This run uses the ASAP7 PDK with modified .lib files. The gates' delay, capacitance and power values were changed, so the results differ from those of the original ASAP7. The other PDK files (.lef, .gds, wire RC) are unchanged.

**src/rtl/rsa_pkg.sv**
```systemverilog
// Shared encodings for the RSA modular-exponentiation path.
package rsa_pkg;

  localparam int KEY_W = 8;

  typedef enum logic [1:0] {
    IDLE,
    ISSUE,
    WAIT
  } state_t;

  typedef enum logic [1:0] {
    PRE,
    SQR,
    MUL
  } op_t;

endpackage

```
**src/rtl/modexp_ctrl_if.sv**
```systemverilog
// Request/result bus of the modexp sequencer.
interface modexp_ctrl_if #(
  parameter int W = rsa_pkg::KEY_W
);
  logic         start;
  logic [W-1:0] c;
  logic [W-1:0] d;
  logic [W-1:0] n;
  logic [W-1:0] m;
  logic         done;
  logic         err;
  logic         busy;

  modport master (output start, c, d, n, input m, done, err, busy);
  modport slave  (input start, c, d, n, output m, done, err, busy);
endinterface

```
**src/rtl/div.sv**
```systemverilog
// Restoring divider, one quotient bit per cycle. done rises WIDTH+FBITS
// cycles after the start edge and holds until the next start. No reset:
// the owner must only look at done after issuing a start.
module div #(
  parameter int WIDTH = 16,
  parameter int FBITS = 0
) (
  input  logic             clk,
  input  logic             start,
  input  logic [WIDTH-1:0] x,
  input  logic [WIDTH-1:0] y,
  output logic [WIDTH-1:0] q,
  output logic [WIDTH-1:0] r,
  output logic             done,
  output logic             dbz,
  output logic             ovf
);
  localparam int NB = WIDTH + FBITS;
  localparam int CW = $clog2(NB + 1);

  logic [NB-1:0]    qs;   // dividend bits shift out, quotient bits shift in
  logic [WIDTH-1:0] rs;
  logic [WIDTH-1:0] ys;
  logic [CW-1:0]    cnt;
  logic             run;
  logic [WIDTH:0]   sh;
  logic             ge;

  // trial subtraction of the shifted partial remainder
  always_comb begin
    sh = {rs, qs[NB-1]};
    ge = (sh >= {1'b0, ys});
  end

  // iterate one bit per cycle after a start
  always_ff @(posedge clk) begin
    if (start) begin
      qs   <= NB'(x) << FBITS;
      rs   <= '0;
      ys   <= y;
      cnt  <= '0;
      run  <= 1'b1;
      done <= 1'b0;
      dbz  <= (y == '0);
    end else if (run) begin
      if (ge) begin
        rs <= WIDTH'(sh - {1'b0, ys});
        qs <= {qs[NB-2:0], 1'b1};
      end else begin
        rs <= sh[WIDTH-1:0];
        qs <= {qs[NB-2:0], 1'b0};
      end
      cnt <= cnt + 1'b1;
      if (cnt == CW'(NB - 1)) begin
        run  <= 1'b0;
        done <= 1'b1;
      end
    end
  end

  assign q   = qs[WIDTH-1:0];
  assign r   = rs;
  assign ovf = ((qs >> WIDTH) != '0);
endmodule

```
**src/rtl/modexp_ctrl.sv**
```systemverilog
// Left-to-right square-and-multiply sequencer: m = c^d mod n.
// Every reduction goes through the restoring divider; all W squarings
// always run so latency depends only on popcount(d).
module modexp_ctrl
  import rsa_pkg::*;
#(
  parameter int W = KEY_W
) (
  input logic          clk,
  input logic          rst_n,
  modexp_ctrl_if.slave bus
);
  localparam int KW = (W > 1) ? $clog2(W) : 1;

  state_t         state;
  op_t            op;
  logic [W-1:0]   c_r, d_r, n_r;
  logic [W-1:0]   acc, base;
  logic [KW-1:0]  k;
  logic [W-1:0]   m_r;
  logic           done_r, err_r, busy_r;

  logic           dv_start;
  logic [2*W-1:0] dv_x, dv_y, dv_q, dv_r;
  logic           dv_done, dv_dbz, dv_ovf;
  logic [W-1:0]   r_lo;
  logic           last, fin;
  logic           unused_div;

  // operands for the current op, from registered acc/base
  always_comb begin
    dv_x = '0;
    case (op)
      PRE:     dv_x = (2*W)'(c_r);
      SQR:     dv_x = (2*W)'(acc) * (2*W)'(acc);
      default: dv_x = (2*W)'(acc) * (2*W)'(base);
    endcase
    dv_y = (2*W)'(n_r);
    r_lo = dv_r[W-1:0];
    last = (k == '0);
    fin  = 1'b0;
    if (state == WAIT && dv_done) begin
      case (op)
        SQR:     fin = !d_r[k] && last;
        MUL:     fin = last;
        default: fin = 1'b0;
      endcase
    end
  end

  // n < 2^W and FBITS=0, so dbz/ovf/high bits never carry information
  assign unused_div = ^{dv_q, dv_dbz, dv_ovf, dv_r[2*W-1:W]};

  div #(.WIDTH(2*W), .FBITS(0)) u_div (
    .clk   (clk),
    .start (dv_start),
    .x     (dv_x),
    .y     (dv_y),
    .q     (dv_q),
    .r     (dv_r),
    .done  (dv_done),
    .dbz   (dv_dbz),
    .ovf   (dv_ovf)
  );

  // sequencer FSM with registered outputs
  always_ff @(posedge clk or negedge rst_n) begin
    if (!rst_n) begin
      state    <= IDLE;
      op       <= PRE;
      c_r      <= '0;
      d_r      <= '0;
      n_r      <= '0;
      acc      <= '0;
      base     <= '0;
      k        <= '0;
      dv_start <= 1'b0;
      m_r      <= '0;
      done_r   <= 1'b0;
      err_r    <= 1'b0;
      busy_r   <= 1'b0;
    end else begin
      done_r   <= 1'b0;
      dv_start <= 1'b0;
      case (state)
        IDLE: begin
          if (bus.start) begin
            c_r <= bus.c;
            d_r <= bus.d;
            n_r <= bus.n;
            if (bus.n == '0) begin
              done_r <= 1'b1;
              err_r  <= 1'b1;
              m_r    <= '0;
            end else begin
              acc      <= W'(1);
              k        <= KW'(W - 1);
              op       <= PRE;
              state    <= ISSUE;
              dv_start <= 1'b1;
              busy_r   <= 1'b1;
            end
          end
        end
        ISSUE: state <= WAIT;
        WAIT: begin
          if (dv_done) begin
            case (op)
              PRE: begin
                base <= r_lo;
                op   <= SQR;
              end
              SQR: begin
                acc <= r_lo;
                if (d_r[k])     op <= MUL;
                else if (!last) k  <= k - 1'b1;
              end
              default: begin
                acc <= r_lo;
                op  <= SQR;
                if (!last) k <= k - 1'b1;
              end
            endcase
            if (fin) begin
              state  <= IDLE;
              busy_r <= 1'b0;
              done_r <= 1'b1;
              err_r  <= 1'b0;
              m_r    <= r_lo;
            end else begin
              state    <= ISSUE;
              dv_start <= 1'b1;
            end
          end
        end
        default: state <= IDLE;
      endcase
    end
  end

  assign bus.m    = m_r;
  assign bus.done = done_r;
  assign bus.err  = err_r;
  assign bus.busy = busy_r;
endmodule

```
**src/flat_wrapper.sv**
```systemverilog
// flat-port wrapper written by rule: the top's interface ports become plain ports
module modexp_ctrl_flat import rsa_pkg::*;
#(
  parameter int W = KEY_W
)
  (clk, rst_n, bus_start, bus_c, bus_d, bus_n, bus_m, bus_done, bus_err, bus_busy);
  modexp_ctrl_if #(.W(W)) bus_i ();
  input logic clk;
  input logic rst_n;
  input wire logic [$bits(bus_i.start)-1:0] bus_start;
  input wire logic [$bits(bus_i.c)-1:0] bus_c;
  input wire logic [$bits(bus_i.d)-1:0] bus_d;
  input wire logic [$bits(bus_i.n)-1:0] bus_n;
  output wire logic [$bits(bus_i.m)-1:0] bus_m;
  output wire logic [$bits(bus_i.done)-1:0] bus_done;
  output wire logic [$bits(bus_i.err)-1:0] bus_err;
  output wire logic [$bits(bus_i.busy)-1:0] bus_busy;
  assign bus_i.start = bus_start;
  assign bus_i.c = bus_c;
  assign bus_i.d = bus_d;
  assign bus_i.n = bus_n;
  assign bus_m = bus_i.m;
  assign bus_done = bus_i.done;
  assign bus_err = bus_i.err;
  assign bus_busy = bus_i.busy;
  modexp_ctrl #(.W(W)) u_core (.clk(clk), .rst_n(rst_n), .bus(bus_i));
endmodule
```
**config.mk**
```make
export PLATFORM = asap7
export DESIGN_NAME = modexp_ctrl_flat
export DESIGN_NICKNAME = d
export VERILOG_FILES = /design/src/rtl/rsa_pkg.sv /design/src/rtl/modexp_ctrl_if.sv /design/src/rtl/div.sv /design/src/rtl/modexp_ctrl.sv /design/src/flat_wrapper.sv
export SDC_FILE = /design/constraint.sdc
export NUM_CORES = 1
export LEC_CHECK = 0
export ABC_AREA = 1
export BUFFER_PORTS_ARGS = -buffer_cell BUFx2_ASAP7_75t_R
export CAP_MARGIN = 25
export CORE_ASPECT_RATIO = 1.2
export CORE_UTILIZATION = 39
export CORNER = TC
export CTS_BUF_LIST = BUFx4_ASAP7_75t_R BUFx8_ASAP7_75t_R
export DETAILED_ROUTE_END_ITERATION = 8
export GPL_TIMING_DRIVEN = 0
export HOLD_SLACK_MARGIN = 6.0
export PLACE_DENSITY_LB_ADDON = 0.05
export SETUP_SLACK_MARGIN = 50.0
export SLEW_MARGIN = 5
export SYNTH_ARGS = -nofsm -noshare
export SYNTH_HDL_FRONTEND = slang
export SYNTH_SLANG_ARGS = --single-unit
export TC_NLDM_LIB_FILES = /design/modified/asap7sc7p5t_AO_RVT_TT_nldm_211120.lib /design/modified/asap7sc7p5t_INVBUF_RVT_TT_nldm_220122.lib /design/modified/asap7sc7p5t_OA_RVT_TT_nldm_211120.lib /design/modified/asap7sc7p5t_SIMPLE_RVT_TT_nldm_211120.lib /design/modified/asap7sc7p5t_SEQ_RVT_TT_nldm_220123.lib
```
**constraint.sdc**
```tcl
# times in ps, capacitances in fF
create_clock -name clk -period 1060 [get_ports clk]
set_input_delay 53 -clock clk [delete_from_list [all_inputs] [get_ports clk]]
set_output_delay 53 -clock clk [all_outputs]
set_load 2 [all_outputs]
```
**asap7_excerpts/config.mk**
```make
# Some lines of asap7/config.mk
# The design's config.mk overrides what is set with ?=.
export DONT_USE_CELLS          = *x1p*_ASAP7* *xp*_ASAP7*
export DONT_USE_CELLS          += SDF* ICG*
export IO_PLACER_H             ?= M4
export IO_PLACER_V             ?= M5
export MIN_ROUTING_LAYER       ?= M2
export MIN_CLK_ROUTING_LAYER   ?= M4
export MAX_ROUTING_LAYER       ?= M7
```
**asap7_excerpts/tech.lef**
```lef
# Some lines of asap7/lef/asap7_tech_1x_201209.lef
LAYER M2
  TYPE ROUTING ;
  DIRECTION HORIZONTAL ;
  WIDTH 0.018 ;
  PITCH 0.045 0.036 ;
END M2
LAYER M3
  TYPE ROUTING ;
  DIRECTION VERTICAL ;
  PITCH 0.036 ;
  WIDTH 0.018 ;
END M3
LAYER M4
  TYPE ROUTING ;
  DIRECTION HORIZONTAL ;
  PITCH 0.048 ;
  WIDTH 0.024 ;
END M4
LAYER M5
  TYPE ROUTING ;
  DIRECTION VERTICAL ;
  PITCH 0.048 ;
  WIDTH 0.024 ;
END M5
LAYER M6
  TYPE ROUTING ;
  DIRECTION HORIZONTAL ;
  PITCH 0.064 ;
  WIDTH 0.032 ;
END M6
LAYER M7
  TYPE ROUTING ;
  DIRECTION VERTICAL ;
  PITCH 0.064 ;
  WIDTH 0.032 ;
  TYPE ROUTING ;
  DIRECTION VERTICAL ;
END M7
# Some lines of asap7/lef/asap7sc7p5t_28_R_1x_220121a.lef
SITE asap7sc7p5t
  CLASS CORE ;
  SIZE 0.054 BY 0.270 ;
END asap7sc7p5t
```
**asap7_excerpts/setRC.tcl**
```tcl
# Some lines of asap7/setRC.tcl
# kohm/um and fF/um, for estimates until the routed wires are extracted.
set_layer_rc -layer M2 -resistance 4.62311E-02 -capacitance 1.84542E-01
set_layer_rc -layer M3 -resistance 3.63251E-02 -capacitance 1.53955E-01
set_layer_rc -layer M4 -resistance 2.03083E-02 -capacitance 1.89434E-01
set_layer_rc -layer M5 -resistance 1.93005E-02 -capacitance 1.71593E-01
set_layer_rc -layer M6 -resistance 1.18619E-02 -capacitance 1.76146E-01
set_layer_rc -layer M7 -resistance 1.25311E-02 -capacitance 1.47030E-01
set_wire_rc -signal -resistance 3.23151E-02 -capacitance 1.73323E-01
set_wire_rc -clock -resistance 5.13971E-02 -capacitance 1.44549E-01
```
**asap7_excerpts/modified/cells.lib**
```liberty
/* modified .lib (not the original values) */
/* Excerpt of the modified library that the flow read. It holds, for a selection of cell families,
   the type with the most total area after synthesis (run 1). It also covers part of the worst setup
   path after layout (run 1). Some of that path's arcs have their delay table, with only the index
   points near the path's slews and loads. Of an arc's conditions, only those that set its delay on
   the path are kept. Further tables are examples, with their first few index points only. Units and
   nominal conditions, the same in each file, are given once. Everything else is left out. */
/* /design/modified/asap7sc7p5t_AO_RVT_TT_nldm_211120.lib (modified) */
library (asap7sc7p5t_AO_RVT_TT_nldm_211120) {
  delay_model : table_lookup;
  capacitive_load_unit (1,ff);
  leakage_power_unit : "1pW";
  time_unit : "1ps";
  voltage_unit : "1V";
  input_threshold_pct_fall : 50;
  input_threshold_pct_rise : 50;
  nom_voltage : 0.7;
  output_threshold_pct_fall : 50;
  output_threshold_pct_rise : 50;
  slew_lower_threshold_pct_fall : 10;
  slew_lower_threshold_pct_rise : 10;
  slew_upper_threshold_pct_fall : 90;
  slew_upper_threshold_pct_rise : 90;
  lu_table_template (delay_template_7x7_x1) {
    variable_1 : input_net_transition;
    variable_2 : total_output_net_capacitance;
  }
  cell (AO21x1_ASAP7_75t_R) {
    area : 0.08748;
    pin (Y) {
      direction : output;
      function : "(A1 * A2) + (B)";
      max_capacitance : 46.08;
      timing () {
        related_pin : "B";
        timing_sense : positive_unate;
        timing_type : combinational;
        when : "(!A1 * A2)";
        cell_rise (delay_template_7x7_x1) {
          index_1 ("5, 10, 20");
          index_2 ("1.44, 2.88");
          values ( \
            "14.6474, 19.7267", \
            "16.1866, 21.2781", \
            "18.7773, 23.8792" \
          );
        }
      }
    }
    pin (A1) {
      direction : input;
      capacitance : 0.556025;
      rise_capacitance : 0.556025;
      fall_capacitance : 0.547479;
    }
    pin (A2) {
      direction : input;
      capacitance : 0.57002;
      rise_capacitance : 0.57002;
      fall_capacitance : 0.56961;
    }
    pin (B) {
      direction : input;
      capacitance : 0.570737;
      rise_capacitance : 0.56451;
      fall_capacitance : 0.570737;
    }
  }
  cell (AOI21x1_ASAP7_75t_R) {
    area : 0.11664;
    leakage_power () {
      value : 79.9842;
    }
    pin (Y) {
      direction : output;
      function : "(!A1 * !B) + (!A2 * !B)";
      max_capacitance : 23.04;
    }
    pin (A1) {
      direction : input;
      capacitance : 1.11252;
      rise_capacitance : 1.09883;
      fall_capacitance : 1.11252;
    }
    pin (A2) {
      direction : input;
      capacitance : 0.963289;
      rise_capacitance : 0.963289;
      fall_capacitance : 0.962465;
    }
    pin (B) {
      direction : input;
      capacitance : 1.13437;
      rise_capacitance : 1.13437;
      fall_capacitance : 1.1324;
    }
  }
}
/* /design/modified/asap7sc7p5t_INVBUF_RVT_TT_nldm_220122.lib (modified) */
library (asap7sc7p5t_INVBUF_RVT_TT_nldm_211120) {
  lu_table_template (delay_template_7x7_x1) {
    variable_1 : input_net_transition;
    variable_2 : total_output_net_capacitance;
  }
  cell (BUFx2_ASAP7_75t_R) {
    area : 0.0729;
    leakage_power () {
      value : 84.5841;
    }
    pin (Y) {
      direction : output;
      function : "A";
      max_capacitance : 92.16;
      timing () {
        related_pin : "A";
        timing_sense : positive_unate;
        timing_type : combinational;
        cell_rise (delay_template_7x7_x1) {
          index_1 ("40, 80, 160");
          index_2 ("5.76, 11.52");
          values ( \
            "39.3503, 51.5975", \
            "47.2919, 59.605", \
            "57.9789, 70.3212" \
          );
        }
      }
    }
    pin (A) {
      direction : input;
      capacitance : 0.528936;
      rise_capacitance : 0.528936;
      fall_capacitance : 0.528888;
    }
  }
  cell (INVx1_ASAP7_75t_R) {
    area : 0.04374;
    leakage_power () {
      value : 34.788;
    }
    pin (Y) {
      direction : output;
      function : "!A";
      max_capacitance : 46.08;
      timing () {
        related_pin : "A";
        timing_sense : negative_unate;
        timing_type : combinational;
        cell_rise (delay_template_7x7_x1) {
          index_1 ("10, 20, 40, 80");
          index_2 ("0.72, 1.44, 2.88");
          values ( \
            "8.87335, 11.8482, 17.6592", \
            "11.8251, 15.574, 21.5879", \
            "16.0037, 21.1126, 28.8008", \
            "21.5055, 28.6858, 39.5155" \
          );
        }
      }
    }
    pin (A) {
      direction : input;
      capacitance : 0.471145;
      rise_capacitance : 0.471145;
      fall_capacitance : 0.470932;
    }
  }
}
/* /design/modified/asap7sc7p5t_OA_RVT_TT_nldm_211120.lib (modified) */
library (asap7sc7p5t_OA_RVT_TT_nldm_211120) {
  lu_table_template (delay_template_7x7_x1) {
    variable_1 : input_net_transition;
    variable_2 : total_output_net_capacitance;
  }
  cell (OA211x2_ASAP7_75t_R) {
    area : 0.11664;
    pin (Y) {
      direction : output;
      function : "(A1 * B * C) + (A2 * B * C)";
      max_capacitance : 92.16;
      timing () {
        related_pin : "C";
        timing_sense : positive_unate;
        timing_type : combinational;
        when : "(A1 * A2 * B)";
        cell_fall (delay_template_7x7_x1) {
          index_1 ("10, 20, 40, 80");
          index_2 ("1.44, 2.88");
          values ( \
            "48.3099, 53.408", \
            "52.63, 57.7226", \
            "62.2175, 67.3026", \
            "80.1141, 85.282" \
          );
        }
      }
    }
    pin (A1) {
      direction : input;
      capacitance : 0.488092;
      rise_capacitance : 0.483123;
      fall_capacitance : 0.488092;
    }
    pin (A2) {
      direction : input;
      capacitance : 0.516908;
      rise_capacitance : 0.516651;
      fall_capacitance : 0.516908;
    }
    pin (B) {
      direction : input;
      capacitance : 0.393812;
      rise_capacitance : 0.393812;
      fall_capacitance : 0.387549;
    }
    pin (C) {
      direction : input;
      capacitance : 0.404454;
      rise_capacitance : 0.404454;
      fall_capacitance : 0.395856;
    }
  }
  cell (OA21x2_ASAP7_75t_R) {
    area : 0.10206;
    leakage_power () {
      value : 147.592;
    }
    pin (Y) {
      direction : output;
      function : "(A1 * B) + (A2 * B)";
      max_capacitance : 92.16;
    }
    pin (A1) {
      direction : input;
      capacitance : 0.554684;
      rise_capacitance : 0.547145;
      fall_capacitance : 0.554684;
    }
    pin (A2) {
      direction : input;
      capacitance : 0.584891;
      rise_capacitance : 0.583924;
      fall_capacitance : 0.584891;
    }
    pin (B) {
      direction : input;
      capacitance : 0.572654;
      rise_capacitance : 0.572654;
      fall_capacitance : 0.565111;
    }
  }
}
/* /design/modified/asap7sc7p5t_SIMPLE_RVT_TT_nldm_211120.lib (modified) */
library (asap7sc7p5t_SIMPLE_RVT_TT_nldm_211120) {
  lu_table_template (delay_template_7x7_x1) {
    variable_1 : input_net_transition;
    variable_2 : total_output_net_capacitance;
  }
  power_lut_template (power_template_7x7_x1) {
    variable_1 : input_transition_time;
    variable_2 : total_output_net_capacitance;
  }
  cell (AND2x2_ASAP7_75t_R) {
    area : 0.08748;
    leakage_power () {
      value : 79.3866;
    }
    pin (Y) {
      direction : output;
      function : "(A * B)";
      max_capacitance : 92.16;
    }
    pin (A) {
      direction : input;
      capacitance : 0.420494;
      rise_capacitance : 0.420494;
      fall_capacitance : 0.40899;
    }
    pin (B) {
      direction : input;
      capacitance : 0.4579;
      rise_capacitance : 0.457642;
      fall_capacitance : 0.4579;
    }
  }
  cell (AND3x1_ASAP7_75t_R) {
    area : 0.08748;
    pin (Y) {
      direction : output;
      function : "(A * B * C)";
      max_capacitance : 46.08;
      timing () {
        related_pin : "A";
        timing_sense : positive_unate;
        timing_type : combinational;
        cell_rise (delay_template_7x7_x1) {
          index_1 ("5, 10, 20");
          index_2 ("0.72, 1.44");
          values ( \
            "27.598, 32.3639", \
            "29.2307, 34.0562", \
            "32.842, 37.5287" \
          );
        }
      }
    }
    pin (A) {
      direction : input;
      capacitance : 0.513087;
      rise_capacitance : 0.512519;
      fall_capacitance : 0.513087;
    }
    pin (B) {
      direction : input;
      capacitance : 0.481123;
      rise_capacitance : 0.481123;
      fall_capacitance : 0.470758;
    }
    pin (C) {
      direction : input;
      capacitance : 0.480492;
      rise_capacitance : 0.480492;
      fall_capacitance : 0.469171;
    }
  }
  cell (FAx1_ASAP7_75t_R) {
    area : 0.20412;
    leakage_power () {
      value : 167.629;
    }
    pin (CON) {
      direction : output;
      function : "(!A * !B) + (!A * !CI) + (!B * !CI)";
      max_capacitance : 46.08;
      internal_power () {
        related_pin : "CI";
        when : "(!A * B)";
        rise_power (power_template_7x7_x1) {
          index_1 ("5, 10");
          index_2 ("0.72, 1.44");
          values ( \
            "0.128502, 0.129001", \
            "0.127593, 0.128032" \
          );
        }
      }
    }
    pin (SN) {
      direction : output;
      function : "(A * B * !CI) + (A * !B * CI) + (!A * B * CI) + (!A * !B * !CI)";
      max_capacitance : 46.08;
      timing () {
        related_pin : "A";
        timing_sense : non_unate;
        timing_type : combinational;
        cell_fall (delay_template_7x7_x1) {
          index_1 ("20, 40");
          index_2 ("0.72, 1.44");
          values ( \
            "33.7046, 44.674", \
            "37.6734, 48.829" \
          );
        }
      }
    }
    pin (A) {
      direction : input;
      capacitance : 1.73561;
      rise_capacitance : 1.73213;
      fall_capacitance : 1.73561;
    }
    pin (B) {
      direction : input;
      capacitance : 1.89687;
      rise_capacitance : 1.89607;
      fall_capacitance : 1.89687;
    }
    pin (CI) {
      direction : input;
      capacitance : 1.41974;
      rise_capacitance : 1.41768;
      fall_capacitance : 1.41974;
    }
  }
  cell (NAND2x1_ASAP7_75t_R) {
    area : 0.08748;
    leakage_power () {
      value : 72.9884;
    }
    pin (Y) {
      direction : output;
      function : "(!A) + (!B)";
      max_capacitance : 46.08;
      timing () {
        related_pin : "B";
        timing_sense : negative_unate;
        timing_type : combinational;
        cell_rise (delay_template_7x7_x1) {
          index_1 ("10, 20");
          index_2 ("0.72, 1.44");
          values ( \
            "13.109, 16.9875", \
            "17.1678, 21.6461" \
          );
        }
      }
    }
    pin (A) {
      direction : input;
      capacitance : 0.792146;
      rise_capacitance : 0.792146;
      fall_capacitance : 0.763177;
    }
    pin (B) {
      direction : input;
      capacitance : 0.792265;
      rise_capacitance : 0.791074;
      fall_capacitance : 0.792265;
    }
  }
  cell (NOR2x1_ASAP7_75t_R) {
    area : 0.08748;
    leakage_power () {
      value : 79.6009;
    }
    pin (Y) {
      direction : output;
      function : "(!A * !B)";
      max_capacitance : 46.08;
      timing () {
        related_pin : "A";
        timing_sense : negative_unate;
        timing_type : combinational;
        cell_rise (delay_template_7x7_x1) {
          index_1 ("40, 80");
          index_2 ("1.44, 2.88");
          values ( \
            "20.6124, 27.3509", \
            "25.9927, 34.468" \
          );
        }
      }
      internal_power () {
        related_pin : "B";
        rise_power (power_template_7x7_x1) {
          index_1 ("5, 10");
          index_2 ("0.72, 1.44, 2.88");
          values ( \
            "0.182465, 0.186041, 0.18861", \
            "0.17668, 0.182182, 0.183709" \
          );
        }
      }
    }
    pin (A) {
      direction : input;
      capacitance : 0.710966;
      rise_capacitance : 0.684258;
      fall_capacitance : 0.710966;
    }
    pin (B) {
      direction : input;
      capacitance : 0.722198;
      rise_capacitance : 0.722198;
      fall_capacitance : 0.720444;
    }
  }
  cell (OR3x1_ASAP7_75t_R) {
    area : 0.08748;
    leakage_power () {
      value : 54.3326;
    }
    pin (Y) {
      direction : output;
      function : "(A) + (B) + (C)";
      max_capacitance : 46.08;
      timing () {
        related_pin : "A";
        timing_sense : positive_unate;
        timing_type : combinational;
        cell_rise (delay_template_7x7_x1) {
          index_1 ("5, 10");
          index_2 ("0.72, 1.44");
          values ( \
            "19.2918, 23.7292", \
            "21.7216, 26.1506" \
          );
        }
      }
    }
    pin (A) {
      direction : input;
      capacitance : 0.467292;
      rise_capacitance : 0.467292;
      fall_capacitance : 0.465635;
    }
    pin (B) {
      direction : input;
      capacitance : 0.436919;
      rise_capacitance : 0.427977;
      fall_capacitance : 0.436919;
    }
    pin (C) {
      direction : input;
      capacitance : 0.437145;
      rise_capacitance : 0.427369;
      fall_capacitance : 0.437145;
    }
  }
  cell (TIEHIx1_ASAP7_75t_R) {
    area : 0.04374;
    leakage_power () {
      value : 0.517331;
    }
    pin (H) {
      direction : output;
      function : "1";
    }
  }
  cell (XOR2x2_ASAP7_75t_R) {
    area : 0.16038;
    leakage_power () {
      value : 201.008;
    }
    pin (Y) {
      direction : output;
      function : "(A * !B) + (!A * B)";
      max_capacitance : 92.16;
      timing () {
        related_pin : "A";
        timing_sense : negative_unate;
        timing_type : combinational;
        when : "B";
        cell_fall (delay_template_7x7_x1) {
          index_1 ("10, 20, 40");
          index_2 ("1.44, 2.88");
          values ( \
            "34.3773, 38.1036", \
            "37.8164, 41.5274", \
            "42.7128, 46.4144" \
          );
        }
      }
    }
    pin (A) {
      direction : input;
      capacitance : 0.782711;
      rise_capacitance : 0.713275;
      fall_capacitance : 0.782711;
    }
    pin (B) {
      direction : input;
      capacitance : 0.826226;
      rise_capacitance : 0.826226;
      fall_capacitance : 0.819686;
    }
  }
}
/* /design/modified/asap7sc7p5t_SEQ_RVT_TT_nldm_220123.lib (modified) */
library (asap7sc7p5t_SEQ_RVT_TT_nldm_220123) {
  lu_table_template (delay_template_7x7) {
    variable_1 : input_net_transition;
    variable_2 : total_output_net_capacitance;
  }
  power_lut_template (passive_power_template_7x1) {
    variable_1 : input_transition_time;
  }
  cell (DFFASRHQNx1_ASAP7_75t_R) {
    area : 0.37908;
    leakage_power () {
      value : 213.531;
    }
    pin (QN) {
      direction : output;
      function : "IQN";
      max_capacitance : 46.08;
      timing () {
        related_pin : "CLK";
        timing_sense : non_unate;
        timing_type : rising_edge;
        cell_rise (delay_template_7x7) {
          index_1 ("20, 40");
          index_2 ("5.76, 11.52, 23.04");
          values ( \
            "67.3576, 86.7968, 123.474", \
            "71.8201, 91.24, 128.043" \
          );
        }
      }
    }
    pin (CLK) {
      direction : input;
      capacitance : 0.374948;
      rise_capacitance : 0.374948;
      fall_capacitance : 0.373488;
      internal_power () {
        when : "(!D * !RESETN * !SETN * !QN)";
        rise_power (passive_power_template_7x1) {
          index_1 ("5, 10");
          values ( \
            "0.208271, 0.206004" \
          );
        }
      }
    }
    pin (D) {
      direction : input;
      capacitance : 0.45496;
      rise_capacitance : 0.45496;
      fall_capacitance : 0.452592;
    }
    pin (RESETN) {
      direction : input;
      capacitance : 0.59923;
      rise_capacitance : 0.59923;
      fall_capacitance : 0.597232;
    }
    pin (SETN) {
      direction : input;
      capacitance : 0.874355;
      rise_capacitance : 0.872564;
      fall_capacitance : 0.874355;
    }
    ff (IQN,IQNN) {
      clear : "!SETN";
      clocked_on : "CLK";
      next_state : "!D";
      preset : "!RESETN";
    }
  }
}
```
(results with the modified .lib)
# Word-level counts from Yosys, hierarchy flattened
# Index checks and enable logic that the tools add are counted.
# op_classes
add_sub_neg	3
mul	2
n_div	0
magnitude_cmp	2
n_eq_ne	13
shift	0
n_mux	57
bitwise_logic	0
n_reduce_logical	18
# op_table
cell	n
$mux 8	8
$mux 16	3
$mul 8x8->16	2
$pmux 16 s2	1
$pmux 8 s2	2
$mux 1	20
$reduce_and 5->1	4
$ge 17x8->1	1
$mux 2	8
$sub 16x8->16	1
$mux 3	5
$pmux 3 s2	2
$pmux 1 s2	5
$logic_not 8->1	1
$ne 2x2->1 const B	4
$ne 3x3->1 const B	2
$pmux 2 s3	1
$reduce_and 3->1	2
$reduce_and 6->1	1
$add 5x1->5 const B	1
$eq 5x4->1 const B	1
$eq 2x1->1 const B	2
$eq 2x2->1 const B	2
$logic_not 2->1	2
other kinds (10)	14
# word_totals
regBits	106
latchBits	0
ramBits	0
romBits	0
inputBits	27
wordCells	114
memories	0

# Longest topological paths before layout
# Gate-level depths: netlist (run 1).
# depth
word_depth	9
mapped_depth	28

# Cells and area by module
# Synthesis (run 1) repeated with hierarchy kept, for this count alone.
# unflattened
cells_unflattened	1371
hier_area_um2	162.275
# modules_own_cells
module	instances	cells_per_inst	area_each_um2	seq_area_each_um2
modexp_ctrl	1	833	99.363	22.366
div	1	538	62.913	16.330

# Worst setup path before layout (run 1)
# No wires, ideal clock.
# synth_path
path_kind	register to register
startpoint	reg u_core.acc[7]
endpoint	reg u_core.u_div.qs[12] (netlist: u_core.u_div.q[12])
setup_ps	14.5
t_arrival_ps	623.6
path_slack_ps	421.9
path_stages_with_launch	23
n_path_buf	1
period_less_slack_ps	638.1
path_cell_list	DFFASRHQNx1 > BUFx2 > NOR2x1 > XOR2x2 > XOR2x2 > FAx1 > INVx1 > FAx1 > INVx1 > FAx1 > NOR2x1 > INVx1 > NAND2x1 > NOR2x1 > INVx1 > AND3x1 > AO21x1 > AOI21x1 > AOI21x1 > FAx1 > NAND2x1 > OA211x2 > OAI22x1
# synth_between
elab_chain_len	3
# synth_lines
item	line	rtl
start: declaration	modexp_ctrl.sv:18	logic [W-1:0] acc, base;
start signal: assignment	modexp_ctrl.sv:114	acc <= r_lo;
start signal: assignment	modexp_ctrl.sv:119	acc <= r_lo;
$mul 8x8->16 (on tied branches)	modexp_ctrl.sv:36, modexp_ctrl.sv:35	
$pmux 16 s2 *	modexp_ctrl.sv:33	case (op)
$mux 16 *	div.sv:37	if (start) begin
end signal: assignment	div.sv:38	qs <= NB'(x) << FBITS;
end signal: assignment	div.sv:48	qs <= {qs[NB-2:0], 1'b1};
end signal: assignment	div.sv:51	qs <= {qs[NB-2:0], 1'b0};
end: declaration	div.sv:21	logic [NB-1:0] qs;
# Mark *: on every way between the ends. The rest lies on a longest branch, timed or not.
# A chain may end at the register's enable or synchronous reset.

# Worst setup path after layout (run 1)
# Ends and elaborated chain as after synthesis.

# The excerpt's cells in the synthesized netlist (run 1)
# synth_cell_usage
cell	n	total_area_um2
DFFASRHQNx1	59	22.366
NOR2x1	212	18.546
FAx1	50	10.206
INVx1	203	8.879
AOI21x1	65	7.582
AO21x1	84	7.348
XOR2x2	39	6.255
OA21x2	35	3.572
NAND2x1	36	3.149
AND2x2	34	2.974
BUFx2	32	2.333
AND3x1	23	2.012
OR3x1	10	0.875
OA211x2	7	0.816
TIEHIx1	1	0.044
other types (31)	205	35.838
all cells	1095	132.795

# Worst setup path after layout (run 1), arc by arc
# Loads are pin plus wire capacitance. Wire resistance can move a delay away from a plain table lookup.
# layout_path_start
path_kind	register to register
launch_clock_arrival_ps	72.2
# layout_path_arcs
cell	pins	edges	wire_delay_in_ps	input_transition_ps	fanout	load_cap_fF	cell_delay_ps	out_arrival_ps
DFFASRHQNx1	CLK -> QN	rise -> rise	0.0	30.3	6	6.71	72.5	144.6
BUFx2	A -> Y	rise -> rise	0.5	58.9	10	10.46	52.2	197.4
NOR2x1	B -> Y	rise -> fall	1.3	56.2	4	3.06	30.5	229.2
XOR2x2	B -> Y	fall -> rise	0.1	35.3	2	1.25	51.7	281.0
XOR2x2	A -> Y	rise -> fall	0.1	14.9	1	2.03	37.5	318.6
FAx1	B -> SN	fall -> fall	0.1	17.5	1	0.61	30.9	349.6
INVx1	A -> Y	fall -> rise	0.1	23.6	1	1.76	18.0	367.6
FAx1	A -> SN	rise -> fall	0.1	21.9	1	0.66	33.0	400.8
INVx1	A -> Y	fall -> rise	0.1	20.1	1	1.95	17.7	418.5
FAx1	B -> SN	rise -> fall	0.1	22.5	2	1.69	48.2	466.9
NOR2x1	A -> Y	fall -> rise	0.1	43.8	2	1.70	22.3	489.3
INVx1	A -> Y	rise -> fall	0.1	24.2	2	1.35	14.1	503.5
NAND2x1	B -> Y	fall -> rise	0.1	15.3	2	1.36	18.9	522.5
NOR2x1	B -> Y	rise -> fall	0.1	28.0	1	0.49	12.0	534.6
INVx1	A -> Y	fall -> rise	0.0	15.3	2	1.25	12.9	547.5
AND3x1	A -> Y	rise -> rise	0.1	15.6	1	0.64	30.7	578.3
AO21x1	B -> Y	rise -> rise	0.0	15.0	2	2.47	21.0	599.3
AOI21x1	B -> Y	rise -> fall	0.4	23.6	2	2.04	13.7	613.5
AOI21x1	A2 -> Y	fall -> rise	0.3	20.8	3	3.94	23.4	637.2
FAx1	B -> SN	rise -> rise	0.4	36.6	1	1.06	39.0	676.5
NAND2x1	A -> Y	rise -> fall	0.1	37.4	1	0.47	15.2	691.8
OA211x2	C -> Y	fall -> fall	0.0	24.6	1	1.31	54.3	746.2
OAI22x1	A1 -> Y	fall -> rise	0.2	18.6	1	0.58	16.1	762.5
# layout_capture
t_arrival_ps	762.5
required_ps	1119.4
path_slack_ps	356.9

(results with the modified .lib)
==> qor.json, run 1 <==
{
  "worst_path_max_delay_cell": {"value": "DFFASRHQNx1_ASAP7_75t_R"},
  "critPathMaxFanout": {"value": 10},
  "setup_ws": {"value": 356.9, "unit": "ps"},
  "yosys.cell_types.count": {"value": 46},
  "timing.hold.ws": {"value": 13.98, "unit": "ps"},
  "crit_path_max_incr_delay": {"value": 72, "unit": "ps"},
  "grt_pass1_vias": {"value": 8634},
  "synth_top_flop_cell": {"value": "DFFASRHQNx1_ASAP7_75t_R"},
  "antennaDiodeCount": {"value": 0},
  "max-cap-violations": {"value": 0},
  "drt_iter0_markers": {"value": 177},
  "post-cts-setup-buffers": {"value": 0},
  "cp.arrival": {"value": 763, "unit": "ps"},
  "tritonroute_pass_1_iters": {"value": 3},
  "synth_xor_area_frac": {"value": 0.07422},
  "cp_cell_sequence": {"value": "BUFx2 > NOR2x1 > XOR2x2 > XOR2x2 > FAx1 > INVx1 > FAx1 > INVx1 > FAx1 > NOR2x1 > INVx1 > NAND2x1 > NOR2x1 > INVx1 > AND3x1 > AO21x1 > AOI21x1 > AOI21x1 > FAx1 > NAND2x1 > OA211x2 > OAI22x1"},
  "syn-cell-area": {"value": 132.8, "unit": "um2"},
  "grt_start_max_net_pins": {"value": 60},
  "crit_type": {"value": "flip-flop to flip-flop"},
  "min_delay_path_depth": {"value": 3},
  "cts_hold_repair.buffers": {"value": 24},
  "max-vdd-ir-drop": {"value": 1.199, "unit": "mV"},
  "critical_path.endpoint_type": {"value": "flip-flop"},
  "num_vias": {"value": 8857},
  "timing.critical_path.required": {"value": 1119, "unit": "ps"},
  "crit-reg2reg-launch": {"value": "u_core.acc[7]"},
  "power_per_cell_area": {"value": 4555, "unit": "nW/um2"},
  "critical_r2r_capture": {"value": "u_core.u_div.q[12]"},
  "number_of_flip_flops_and_latches_in_the_synthesized_netlist": {"value": 106},
  "initial_core_util": {"value": 0.3958},
  "grt.overflow.total": {"value": 0},
  "leakagePower": {"value": 87.32, "unit": "nW"},
  "worstHoldEndpoint": {"value": "u_core.c_r[1]"},
  "finalWeightedCongestion": {"value": 0.5540},
  "area.growth.synth_to_final": {"value": 10.09, "unit": "%"},
  "detail_route.vias_per_cell": {"value": 6.427},
  "final_min_period_over_clock_period": {"value": 0.6633},
  "drt_drc_violations_left": {"value": 0},
  "tns": {"value": 0, "unit": "ps"},
  "synth-adder-area-share": {"value": 0.08081},
  "synth_warnings": {"value": 1},
  "seq_area_frac_synth": {"value": 0.2716},
  "synth_comb_area_leader": {"value": "simple AND/OR/NAND/NOR gates"},
  "finalWorstPathRequiredPeriod": {"value": 703.1, "unit": "ps"},
  "skew_pair_late_insertion_delay": {"value": 74, "unit": "ps"},
  "min_path_type": {"value": "input pin to flip-flop"},
  "run_status": {"value": "complete, no violations"},
  "n_fill_cell": {"value": 1855},
  "postRouteAntennaNets": {"value": 0},
  "num_rows": {"value": 74},
  "asyncSetResetFlopFracSynth": {"value": 0.5566},
  "clkSinkCount": {"value": 106},
  "clock-root-buffer": {"value": "BUFx4_ASAP7_75t_R"},
  "worstMarginPinSlew": {"value": 257.9, "unit": "ps"},
  "clock_skew": {"value": 6.147, "unit": "ps"},
  "io_buffer_count": {"value": 37},
  "route.detailed.wl_per_inst": {"value": 2.003, "unit": "um"},
  "setup_violations": {"value": 0},
  "design.die.area": {"value": 418.6, "unit": "um2"},
  "die_width": {"value": 18.84, "unit": "um"},
  "synth_top_cell_area_share": {"value": 0.1684},
  "drive_above_1_share": {"value": 0.2439},
  "clockBufferDepth": {"value": 2},
  "cts.clk_slew.worst_paths": {"value": 32, "unit": "ps"},
  "netlist_instances": {"value": 1095},
  "worstSetupStartpointType": {"value": "flip-flop"},
  "nNetsFinal": {"value": 1302},
  "global_route_wire_length_before_repair": {"value": 4.397, "unit": "mm"},
  "worst-r2r-setup-slack": {"value": 357, "unit": "ps"},
  "total_power": {"value": 665.9, "unit": "uW"},
  "finalHoldViolations": {"value": 0},
  "place_ws": {"value": 359.2, "unit": "ps"},
  "io_pins": {"value": 38},
  "grt_setup_unrepaired": {"value": "no"},
  "yosys-top-cells-area": {"value": "DFFASRHQNx1_ASAP7_75t_R 17%, NOR2x1_ASAP7_75t_R 14%, DFFHQNx1_ASAP7_75t_R 10%"},
  "report.final.slew_viol_count": {"value": 0},
  "min_from": {"value": "bus_c[1]"},
  "synthSimpleGateAreaFrac": {"value": 0.2622},
  "cts_max_level": {"value": 3},
  "die_height": {"value": 22.21, "unit": "um"},
  "synth-compound-area-share": {"value": 0.2107},
  "core_region_area": {"value": 335.5, "unit": "um2"},
  "cts_tree": {"value": "built"},
  "post_cts_resized": {"value": 0},
  "dp.final_hpwl": {"value": 2.268, "unit": "mm"},
  "grtUsageTotal": {"value": 0.08386},
  "worst_slew_margin_rel": {"value": 0.1941},
  "netlist.top_cell.by_area": {"value": "DFFASRHQNx1_ASAP7_75t_R"},
  "avgSynthCellArea": {"value": 0.1213, "unit": "um2"},
  "cts_made_buffers": {"value": 9},
  "wire_length_reported_by_the_detailed_router": {"value": 2.760, "unit": "mm"},
  "r2r_worst_path_depth": {"value": 22},
  "fmaxAchievable": {"value": 1.422, "unit": "GHz"}
}
==> synth_stat cells (8+ instances only) <==
cell type and n:
BUFx2_ASAP7_75t_R 32, XOR2x2_ASAP7_75t_R 39, OAI22x1_ASAP7_75t_R 8, AO21x1_ASAP7_75t_R 84, AOI21x1_ASAP7_75t_R 65, OR3x1_ASAP7_75t_R 10
NAND2x1_ASAP7_75t_R 36, AND3x1_ASAP7_75t_R 23, NOR3x1_ASAP7_75t_R 13, NOR2x2_ASAP7_75t_R 20, DFFASRHQNx1_ASAP7_75t_R 59, AO32x1_ASAP7_75t_R 9
AND2x2_ASAP7_75t_R 34, OA21x2_ASAP7_75t_R 35, INVx1_ASAP7_75t_R 203, NOR2x1_ASAP7_75t_R 212, OAI21x1_ASAP7_75t_R 18, FAx1_ASAP7_75t_R 50
AOI22x1_ASAP7_75t_R 11, DFFHQNx1_ASAP7_75t_R 47, XNOR2x2_ASAP7_75t_R 17
==> metal layers <==
metal  vias to the layer above  share of wire  global-route usage  routed length (um)
M4                          28          0.037             0.01569                 103
M6                           0              0                   0                   0
M7                           -              0                   0                   0
M5                           0          0.014             0.01579                  39
M1                        3512              -                   -                   -
M2                        5109           0.40              0.1817                1114
M3                         208           0.54              0.1903                1502
==> cell usage in the layout (no fill, tap or decap), types with 6 or more instances in the layout <==
cell,instances
AND2x2_ASAP7_75t_R,34
AND3x1_ASAP7_75t_R,23
AO21x1_ASAP7_75t_R,84
AO32x1_ASAP7_75t_R,9
AOI21x1_ASAP7_75t_R,65
AOI22x1_ASAP7_75t_R,11
BUFx2_ASAP7_75t_R,93
BUFx4_ASAP7_75t_R,9
BUFx6f_ASAP7_75t_R,6
DFFASRHQNx1_ASAP7_75t_R,59
DFFHQNx1_ASAP7_75t_R,47
FAx1_ASAP7_75t_R,50
INVx1_ASAP7_75t_R,204
NAND2x1_ASAP7_75t_R,36
NOR2x1_ASAP7_75t_R,212
NOR2x2_ASAP7_75t_R,20
NOR3x1_ASAP7_75t_R,13
OA211x2_ASAP7_75t_R,7
OA21x2_ASAP7_75t_R,35
OA22x2_ASAP7_75t_R,7
OAI21x1_ASAP7_75t_R,18
OAI22x1_ASAP7_75t_R,8
OR3x1_ASAP7_75t_R,10
TIEHIx1_ASAP7_75t_R,59
XNOR2x2_ASAP7_75t_R,17
XOR2x2_ASAP7_75t_R,39
==> worst max path at each step <==
stage | endpoint | slack, ps | cells past startpoint | start
finish | u_core.u_div.q[12] | 357 | 22 | u_core.acc[7]
CTS | u_core.u_div.q[12] | 349 | 22 | u_core.acc[7]
global placement | u_core.u_div.q[12] | 357 | 22 | u_core.acc[7]
global route | u_core.u_div.q[12] | 313 | 22 | u_core.acc[7]
floorplan | u_core.u_div.q[12] | 422 | 22 | u_core.acc[7]
detailed placement | u_core.u_div.q[12] | 359 | 22 | u_core.acc[7]
==> registers in the layout, indices dropped and copies added, names as in the netlist, 5 cells and up <==
register / count
u_core.bus.m: 8
u_core.u_div.q: 16
u_core.d_r: 8
u_core.n_r: 8
u_core.u_div.ys: 8
u_core.u_div.cnt: 5
u_core.base: 8
u_core.acc: 8
u_core.u_div.r: 16
u_core.c_r: 8
==> area by class of cell <==
type	count	area [um2]	area share
Clock inverter	6	1.006	0.006881
Inverter	211	9.419	0.06443
Tie cell	59	2.581	0.01765
Timing Repair Buffer	61	4.447	0.03042
Buffer	45	3.878	0.02653
Sequential cell	106	36.07	0.2467
Tap cell	148	4.316	0.02952
Clock buffer	10	1.094	0.007480
Multi-Input combinational cell	732	83.38	0.5704
==> where the power goes <==
group	total (mW)	internal (mW)	switching, mW
combinational	0.421	0.161	0.260
sequential	0.192	0.151	0.0410
clock	0.0526	0.0144	0.0382
total	0.666	0.327	0.339
==> critical path, delay by kind of cell (launching register included) <==
kind                       cells  cell delay [ps]
buffers and inverters          5              115
adders and majority gates      4              151
xor gates and xnor gates       2               89
DFF                            1               72
AOI/OAI and AO/OA              5              129
and+or+nand+nor                6              130
==> stage by stage <==
step | std cells | utilization | cell area (um2)
floorplan | 1153 | - | 135.3
global placement | 1338 | 0.4242 | 142.3
detailed placement | 1338 | 0.4242 | 142.3
CTS | 1378 | 0.4357 | 146.2
global route | 1378 | 0.4357 | 146.2
finish | 1378 | 0.4357 | 146.2
==> logic make-up (layout without fill, tap and decap cells) <==
| logic type | after synthesis | count (layout) |
|---|---|---|
| AOI/OAI and AO/OA | 253 | 253 |
| xor gates and xnor gates | 61 | 61 |
| adders and majority gates | 54 | 54 |
| buffers and inverters | 256 | 333 |
| DFF | 106 | 106 |
| other | 1 | 59 |
| and+or+nand+nor | 364 | 364 |
Note: power is estimated with default switching activity, not from simulation.
==> run 2, diff against run 1 <==
==> constraint.sdc (replaced) <==
# times in ps, capacitances in fF
create_clock -name clk -period 590 [get_ports clk]
set_input_delay 29.5 -clock clk [delete_from_list [all_inputs] [get_ports clk]]
set_output_delay 29.5 -clock clk [all_outputs]
set_load 2 [all_outputs]
(results with the modified .lib)
==> run 2 against run 1 <==
  * The flow now finishes with violations (negative setup slack)
  * Non-clock buffer count grew 72
  * Hold slack worse by 6.7 ps
  * Clock skew down 0.14 ps
  * Combinational power up 93%
  * Final cell count up 5.2%
  * Routed wire length rose by 3.9%
  * Worst setup slack got worse by 390 ps
  * Critical endpoint unchanged
==> qor.json, run 2 (synthesis results as in run 1) <==
{
  "run_status": {"value": "complete, but fails checks"},
  "violations": {"value": "negative setup slack"},
  "num_vias": {"value": 9098},
  "nNetsFinal": {"value": 1374},
  "clock_skew": {"value": 6.009, "unit": "ps"},
  "place_area": {"value": 143.4, "unit": "um2"},
  "tritonroute_pass_1_iters": {"value": 4},
  "worst_setup_path_endpoint": {"value": "u_core.u_div.q[12]"},
  "grt_pass1_vias": {"value": 8696},
  "final-seq-area": {"value": 36.07, "unit": "um2"},
  "cts_tree": {"value": "built"},
  "max-vdd-ir-drop": {"value": 2.186, "unit": "mV"},
  "skew_pair_late_insertion_delay": {"value": 75, "unit": "ps"},
  "critical_r2r_capture": {"value": "u_core.u_div.q[12]"},
  "min_path_type": {"value": "input pin to async pin"},
  "finalWorstPathRequiredPeriod": {"value": 623.0, "unit": "ps"},
  "grtUsageTotal": {"value": 0.08647},
  "wire_length_reported_by_the_detailed_router": {"value": 2.868, "unit": "mm"},
  "critPathMaxFanout": {"value": 4},
  "crit_type": {"value": "flip-flop to flip-flop"},
  "setup_ws": {"value": -32.96, "unit": "ps"},
  "worst_slew_margin_rel": {"value": 0.2472},
  "start_point_of_the_critical_path": {"value": "u_core.acc[1]"},
  "drt_drc_violations_left": {"value": 0},
  "grt_setup_unrepaired": {"value": "yes"},
  "die_width": {"value": 18.84, "unit": "um"},
  "route.detailed.wl_per_inst": {"value": 1.978, "unit": "um"},
  "cts_made_buffers": {"value": 9},
  "report.final.slew_viol_count": {"value": 0},
  "timing.hold.ws": {"value": 7.324, "unit": "ps"},
  "finalInstanceArea": {"value": 153.7, "unit": "um2"},
  "multi_input_combinational_cell_area": {"value": 84.11, "unit": "um2"},
  "timing.critical_path.required": {"value": 652, "unit": "ps"},
  "postRouteAntennaNets": {"value": 0},
  "core_region_area": {"value": 335.5, "unit": "um2"},
  "cts_max_level": {"value": 3},
  "io_buffer_count": {"value": 37},
  "io_pins": {"value": 38},
  "most_common_cell_after_layout_fill_and_taps_aside": {"value": "NOR2x1_ASAP7_75t_R"},
  "global_route_m3_utilization": {"value": 0.1964},
  "cp.arrival": {"value": 684, "unit": "ps"},
  "num_rows": {"value": 74},
  "drt_iter0_markers": {"value": 154},
  "worst-r2r-setup-slack": {"value": -33, "unit": "ps"},
  "design.die.area": {"value": 418.6, "unit": "um2"},
  "max-cap-violations": {"value": 0},
  "clkSinkCount": {"value": 106},
  "fmaxAchievable": {"value": 1.605, "unit": "GHz"},
  "grtUsagem4": {"value": 0.01495},
  "clock-root-buffer": {"value": "BUFx4_ASAP7_75t_R"},
  "r2r_worst_path_depth": {"value": 23},
  "most-common-layout-cells": {"value": "204 x NOR2x1_ASAP7_75t_R, 196 x INVx1_ASAP7_75t_R, 132 x BUFx2_ASAP7_75t_R, 83 x AO21x1_ASAP7_75t_R, 65 x AOI21x1_ASAP7_75t_R"},
  "power_per_cell_area": {"value": 8121, "unit": "nW/um2"},
  "worstMarginPinSlew": {"value": 240.9, "unit": "ps"},
  "initial_core_util": {"value": 0.3958},
  "n_fill_cell": {"value": 1871},
  "clockBufferDepth": {"value": 2},
  "detail_route.vias_per_cell": {"value": 6.274},
  "finalHoldViolations": {"value": 0},
  "grt_start_max_net_pins": {"value": 60},
  "grt.m2_usage": {"value": 0.1879},
  "area.growth.synth_to_final": {"value": 15.72, "unit": "%"},
  "drive_above_1_share": {"value": 0.3003},
  "setup_violations": {"value": 5},
  "grt_busiest_layer": {"value": "M3"},
  "worstSetupStartpointType": {"value": "flip-flop"},
  "leakagePower": {"value": 94.95, "unit": "nW"},
  "crit-reg2reg-launch": {"value": "u_core.acc[1]"},
  "finalWeightedCongestion": {"value": 0.5499},
  "final_min_period_over_clock_period": {"value": 1.056},
  "grt.overflow.total": {"value": 0},
  "cts.clk_slew.worst_paths": {"value": 33, "unit": "ps"},
  "antennaDiodeCount": {"value": 0},
  "dp.final_hpwl": {"value": 2.254, "unit": "mm"},
  "die_height": {"value": 22.21, "unit": "um"},
  "critical_path.endpoint_type": {"value": "flip-flop"},
  "global_route_wire_length_before_repair": {"value": 4.525, "unit": "mm"}
}
[run 2: changes by cell type in the layout (fill, tap and decap cells not counted), moves of 3 or more]
cell                 delta
INVx1_ASAP7_75t_R       -8
INVx2_ASAP7_75t_R       +9
BUFx2_ASAP7_75t_R      +39
NOR2x2_ASAP7_75t_R      +8
BUFx3_ASAP7_75t_R      +22
NOR2x1_ASAP7_75t_R      -8
BUFx6f_ASAP7_75t_R      +8
BUFx12f_ASAP7_75t_R     +3
[run 2: what timing repair did]
| item | in CTS | in global routing |
|---|---|---|
| setup buffers | 16 | 8 |
| hold buffers | 72 | 0 |
| hold endpoints to repair | 24 | 0 |
| setup endpoints to repair | 8 | 10 |
| gates resized for setup | 8 | 9 |
| pin swaps | 22 | 15 |
[run 2: worst min-delay path by stage]
stage / from / end / slack [ps] / depth (start not counted)
floorplan: rst_n / u_core.acc[0] / 13 / 0
global placement: u_core.bus.m[2] / u_core.bus.m[2] / 45 / 1
detailed placement: u_core.bus.m[2] / u_core.bus.m[2] / 45 / 1
CTS: rst_n / u_core.bus.err / 10 / 1
global route: rst_n / u_core.bus.err / 11 / 1
finish: rst_n / u_core.bus.err / 7 / 1
[run 2: routing by layer]
metal,routed length (um),part of all wire,vias to the layer above
M1,-,-,3656
M5,45,0.016,2
M3,1576,0.55,239
M4,123,0.043,26
M2,1122,0.39,5175
M7,0,0,-
M6,0,0,0
[run 2: cell type report]
| cell class | instances | area share |
|---|---|---|
| multi-input cells | 732 | 0.5473 |
| flip-flops and latches | 106 | 0.2347 |
| repair buffers | 133 | 0.06651 |
| inverters | 211 | 0.06205 |
| plain buffers | 45 | 0.03140 |
| well taps | 148 | 0.02808 |
| tie cells | 59 | 0.01679 |
| clock inverters | 7 | 0.007116 |
| clock buffers | 9 | 0.005977 |
[run 2: metrics by stage]
stage          utilization  power, mW  std cells  setup WS (ps)  setup TNS [ps]
3_5_place_dp        0.4275      1.126       1338         -66.93          -151.8
5_1_grt             0.4580      1.317       1450         -63.68          -267.5
6_report            0.4580      1.248       1450         -32.96          -88.72
2_1_floorplan            -      1.011       1153         -17.45          -18.24
4_1_cts             0.4543      1.253       1442         -38.90          -97.66
3_3_place_gp        0.4275      1.124       1338         -68.05          -155.6
[run 2: worst max-delay path, cell delays in order (launching register included)]
cell and delay, ps:
DFFASRHQNx1_ASAP7_75t_R 52, BUFx6f_ASAP7_75t_R 23, BUFx12f_ASAP7_75t_R 19, NOR2x2_ASAP7_75t_R 13, XOR2x2_ASAP7_75t_R 36, XOR2x2_ASAP7_75t_R 45
FAx1_ASAP7_75t_R 32, INVx1_ASAP7_75t_R 19, FAx1_ASAP7_75t_R 31, INVx1_ASAP7_75t_R 17, FAx1_ASAP7_75t_R 48, NOR2x1_ASAP7_75t_R 22
INVx2_ASAP7_75t_R 13, NAND2x2_ASAP7_75t_R 15, NOR2x1_ASAP7_75t_R 13, INVx2_ASAP7_75t_R 10, AND3x1_ASAP7_75t_R 29, AO21x1_ASAP7_75t_R 20
AOI21x1_ASAP7_75t_R 13, AOI21x1_ASAP7_75t_R 18, FAx1_ASAP7_75t_R 35, NAND2x1_ASAP7_75t_R 15, OA211x2_ASAP7_75t_R 51, OAI22x1_ASAP7_75t_R 18
[run 2: power by group]
part	switching, mW	internal [mW]
logic	0.488	0.325
clock network	0.0698	0.0228
registers	0.0713	0.271
total	0.629	0.619
==> run 3, diff against run 2 <==
--- a/config.mk
+++ b/config.mk
@@ -20,5 +20,7 @@
 export SLEW_MARGIN = 5
 export SYNTH_ARGS = -nofsm -noshare
 export SYNTH_HDL_FRONTEND = slang
+export SYNTH_HIERARCHICAL = 1
+export SYNTH_MINIMUM_KEEP_SIZE = 0
 export SYNTH_SLANG_ARGS = --single-unit
 export TC_NLDM_LIB_FILES = /design/modified/asap7sc7p5t_AO_RVT_TT_nldm_211120.lib /design/modified/asap7sc7p5t_INVBUF_RVT_TT_nldm_220122.lib /design/modified/asap7sc7p5t_OA_RVT_TT_nldm_211120.lib /design/modified/asap7sc7p5t_SIMPLE_RVT_TT_nldm_211120.lib /design/modified/asap7sc7p5t_SEQ_RVT_TT_nldm_220123.lib
(results with the modified .lib)
==> run 3 against run 2 <==
  * The flow now finishes without violations
  * Hold slack better by 3.7 ps
  * Worst setup slack better by 37 ps
  * Global-route usage is 0.17 points lower
  * Sequential cell count is 8 higher
  * Critical endpoint is now u_core/u_div/q[13]
  * Sequential share of layout area is 2.8 points lower
  * Die area is 19% higher
  * Fmax is 6.3% higher
  * First-iteration DRC count is 14% higher
==> qor.json, run 3 <==
{
  "detail_route.vias_per_cell": {"value": 6.196},
  "postRouteAntennaNets": {"value": 0},
  "timing.critical_path.required": {"value": 650, "unit": "ps"},
  "area.growth.synth_to_final": {"value": 15.64, "unit": "%"},
  "finalNonFillerCells": {"value": 1730},
  "grt_pass1_vias": {"value": 10470},
  "io_buffer_count": {"value": 37},
  "io_pins": {"value": 38},
  "critPathMaxFanout": {"value": 7},
  "worstMarginPinSlew": {"value": 253.6, "unit": "ps"},
  "grt.overflow.total": {"value": 0},
  "num_vias": {"value": 10720},
  "core_region_area": {"value": 403.9, "unit": "um2"},
  "num_rows": {"value": 81},
  "cts_made_buffers": {"value": 17},
  "syn-cell-area": {"value": 160.4, "unit": "um2"},
  "most_common_cell_after_layout_fill_and_taps_aside": {"value": "NOR2x1_ASAP7_75t_R"},
  "cp.arrival": {"value": 646, "unit": "ps"},
  "design.die.area": {"value": 496.8, "unit": "um2"},
  "worst_slew_margin_rel": {"value": 0.2074},
  "run_status": {"value": "complete, no violations"},
  "cts_max_level": {"value": 4},
  "max-cap-violations": {"value": 0},
  "crit_type": {"value": "flip-flop to flip-flop"},
  "min_path_type": {"value": "input pin to async pin"},
  "report.final.slew_viol_count": {"value": 0},
  "tritonroute_pass_1_iters": {"value": 4},
  "place_inst": {"value": 1609},
  "route.detailed.wl_per_inst": {"value": 1.903, "unit": "um"},
  "r2r_worst_path_depth": {"value": 26},
  "grt_busiest_layer": {"value": "M3"},
  "finalInstanceArea": {"value": 185.5, "unit": "um2"},
  "dp.final_hpwl": {"value": 2.640, "unit": "mm"},
  "clkSinkCount": {"value": 114},
  "cts.clk_slew.worst_paths": {"value": 16, "unit": "ps"},
  "grt.m2_usage": {"value": 0.1728},
  "global_route_m3_utilization": {"value": 0.2000},
  "grt_setup_unrepaired": {"value": "yes"},
  "netlist_instances": {"value": 1346},
  "die_height": {"value": 24.22, "unit": "um"},
  "setup_violations": {"value": 0},
  "wire_length_reported_by_the_detailed_router": {"value": 3.293, "unit": "mm"},
  "nNetsFinal": {"value": 1631},
  "finalWorstPathRequiredPeriod": {"value": 585.9, "unit": "ps"},
  "worstSetupStartpointType": {"value": "flip-flop"},
  "grt_start_max_net_pins": {"value": 60},
  "clock_skew": {"value": 9.681, "unit": "ps"},
  "synth_warnings": {"value": 34},
  "drive_above_1_share": {"value": 0.2940},
  "finalHoldViolations": {"value": 0},
  "clock-root-buffer": {"value": "BUFx8_ASAP7_75t_R"},
  "n_fill_cell": {"value": 2293},
  "fmaxAchievable": {"value": 1.707, "unit": "GHz"},
  "critical_path.endpoint_type": {"value": "flip-flop"},
  "drt_iter0_markers": {"value": 175},
  "final-seq-area": {"value": 38.40, "unit": "um2"},
  "avgSynthCellArea": {"value": 0.1192, "unit": "um2"},
  "place_area": {"value": 171.5, "unit": "um2"},
  "initial_core_util": {"value": 0.3972},
  "final_min_period_over_clock_period": {"value": 0.9931},
  "grtUsageTotal": {"value": 0.08481},
  "grtUsagem4": {"value": 0.01457},
  "die_width": {"value": 20.51, "unit": "um"},
  "drt_drc_violations_left": {"value": 0},
  "skew_pair_late_insertion_delay": {"value": 73, "unit": "ps"},
  "global_route_wire_length_before_repair": {"value": 5.293, "unit": "mm"},
  "most-common-layout-cells": {"value": "313 x NOR2x1_ASAP7_75t_R, 226 x INVx1_ASAP7_75t_R, 119 x AOI21x1_ASAP7_75t_R, 106 x BUFx2_ASAP7_75t_R, 76 x AO21x1_ASAP7_75t_R"},
  "multi_input_combinational_cell_area": {"value": 103.6, "unit": "um2"},
  "finalWeightedCongestion": {"value": 0.5671},
  "cts_tree": {"value": "built"},
  "antennaDiodeCount": {"value": 0},
  "clockBufferDepth": {"value": 2}
}
==> run 3: per-stage QoR <==
stage / utilization / TNS (ps) / hold WS (ps) / setup slack [ps]
2_1_floorplan: - / 0 / 12.57 / 3.010
3_3_place_gp: 0.4247 / -87.03 / 45.13 / -43.05
3_5_place_dp: 0.4247 / -87.30 / 45.70 / -41.80
4_1_cts: 0.4568 / 0 / 9.420 / 4.621
5_1_grt: 0.4593 / -31.76 / 8.014 / -18.40
6_report: 0.4593 / 0 / 11.06 / 4.086
==> run 3: worst max-delay path, stage by stage (launching register included) <==
cell and delay, ps:
DFFASRHQNx1_ASAP7_75t_R 47, BUFx6f_ASAP7_75t_R 22, BUFx12f_ASAP7_75t_R 20, NOR2x2_ASAP7_75t_R 11
XOR2x2_ASAP7_75t_R 45, XNOR2x2_ASAP7_75t_R 48, FAx1_ASAP7_75t_R 40, INVx1_ASAP7_75t_R 16
XOR2x2_ASAP7_75t_R 38, FAx1_ASAP7_75t_R 17, INVx1_ASAP7_75t_R 15, FAx1_ASAP7_75t_R 17
INVx1_ASAP7_75t_R 15, OA21x2_ASAP7_75t_R 25, INVx2_ASAP7_75t_R 8, AOI21x1_ASAP7_75t_R 11
OAI21x1_ASAP7_75t_R 16, AOI21x1_ASAP7_75t_R 12, NOR2x1_ASAP7_75t_R 17, INVx2_ASAP7_75t_R 12
FAx1_ASAP7_75t_R 19, XNOR2x2_ASAP7_75t_R 49, INVx2_ASAP7_75t_R 9, AOI22x1_ASAP7_75t_R 12
INVx2_ASAP7_75t_R 10, NOR2x1_ASAP7_75t_R 12, AOI221x1_ASAP7_75t_R 15
==> run 3: routing by layer <==
layer,part of all wire,wire length [um],up-vias
M1,-,-,4376
M6,0,0,0
M2,0.38,1245,6089
M4,0.028,91,45
M3,0.58,1894,209
M5,0.019,62,0
M7,0,0,-
==> run 3: area by class of cell <==
| class | instances | area share |
|---|---|---|
| Buffer | 53 | 0.03552 |
| Clock buffer | 18 | 0.01698 |
| Clock inverter | 14 | 0.01265 |
| Inverter | 278 | 0.07372 |
| Multi-Input combinational cell | 898 | 0.5582 |
| Sequential cell | 114 | 0.2070 |
| Tap cell | 162 | 0.02546 |
| Tie cell | 67 | 0.01580 |
| Timing Repair Buffer | 126 | 0.05462 |
==> run 3: worst paths after layout <==
| kind | startpoint | end | slack [ps] |
|---|---|---|---|
| worst max-delay path | u_core/acc[2] | u_core/u_div/q[13] | 4 |
| worst min-delay path | rst_n | u_core/d_r[6] | 11 |
| worst max register to register | u_core/acc[2] | u_core/u_div/q[13] | 4 |
| worst min register to register | u_core/bus.m[2] | u_core/bus.m[2] | 45 |
| max in group asynchronous | rst_n | u_core/acc[5] | 515 |
| min in group clk | bus_d[2] | u_core/d_r[2] | 13 |
==> run 3: repair_timing <==
item	in CTS	in global routing
setup buffers	33	8
hold buffers	48	0
setup endpoints to repair	7	8
endpoints found under the hold margin	24	0
pin swaps	26	35
resized for setup	16	11
Power of run 3 is not shown: default switching activity piles up to over one toggle a cycle in this logic, so the estimate is an artifact.
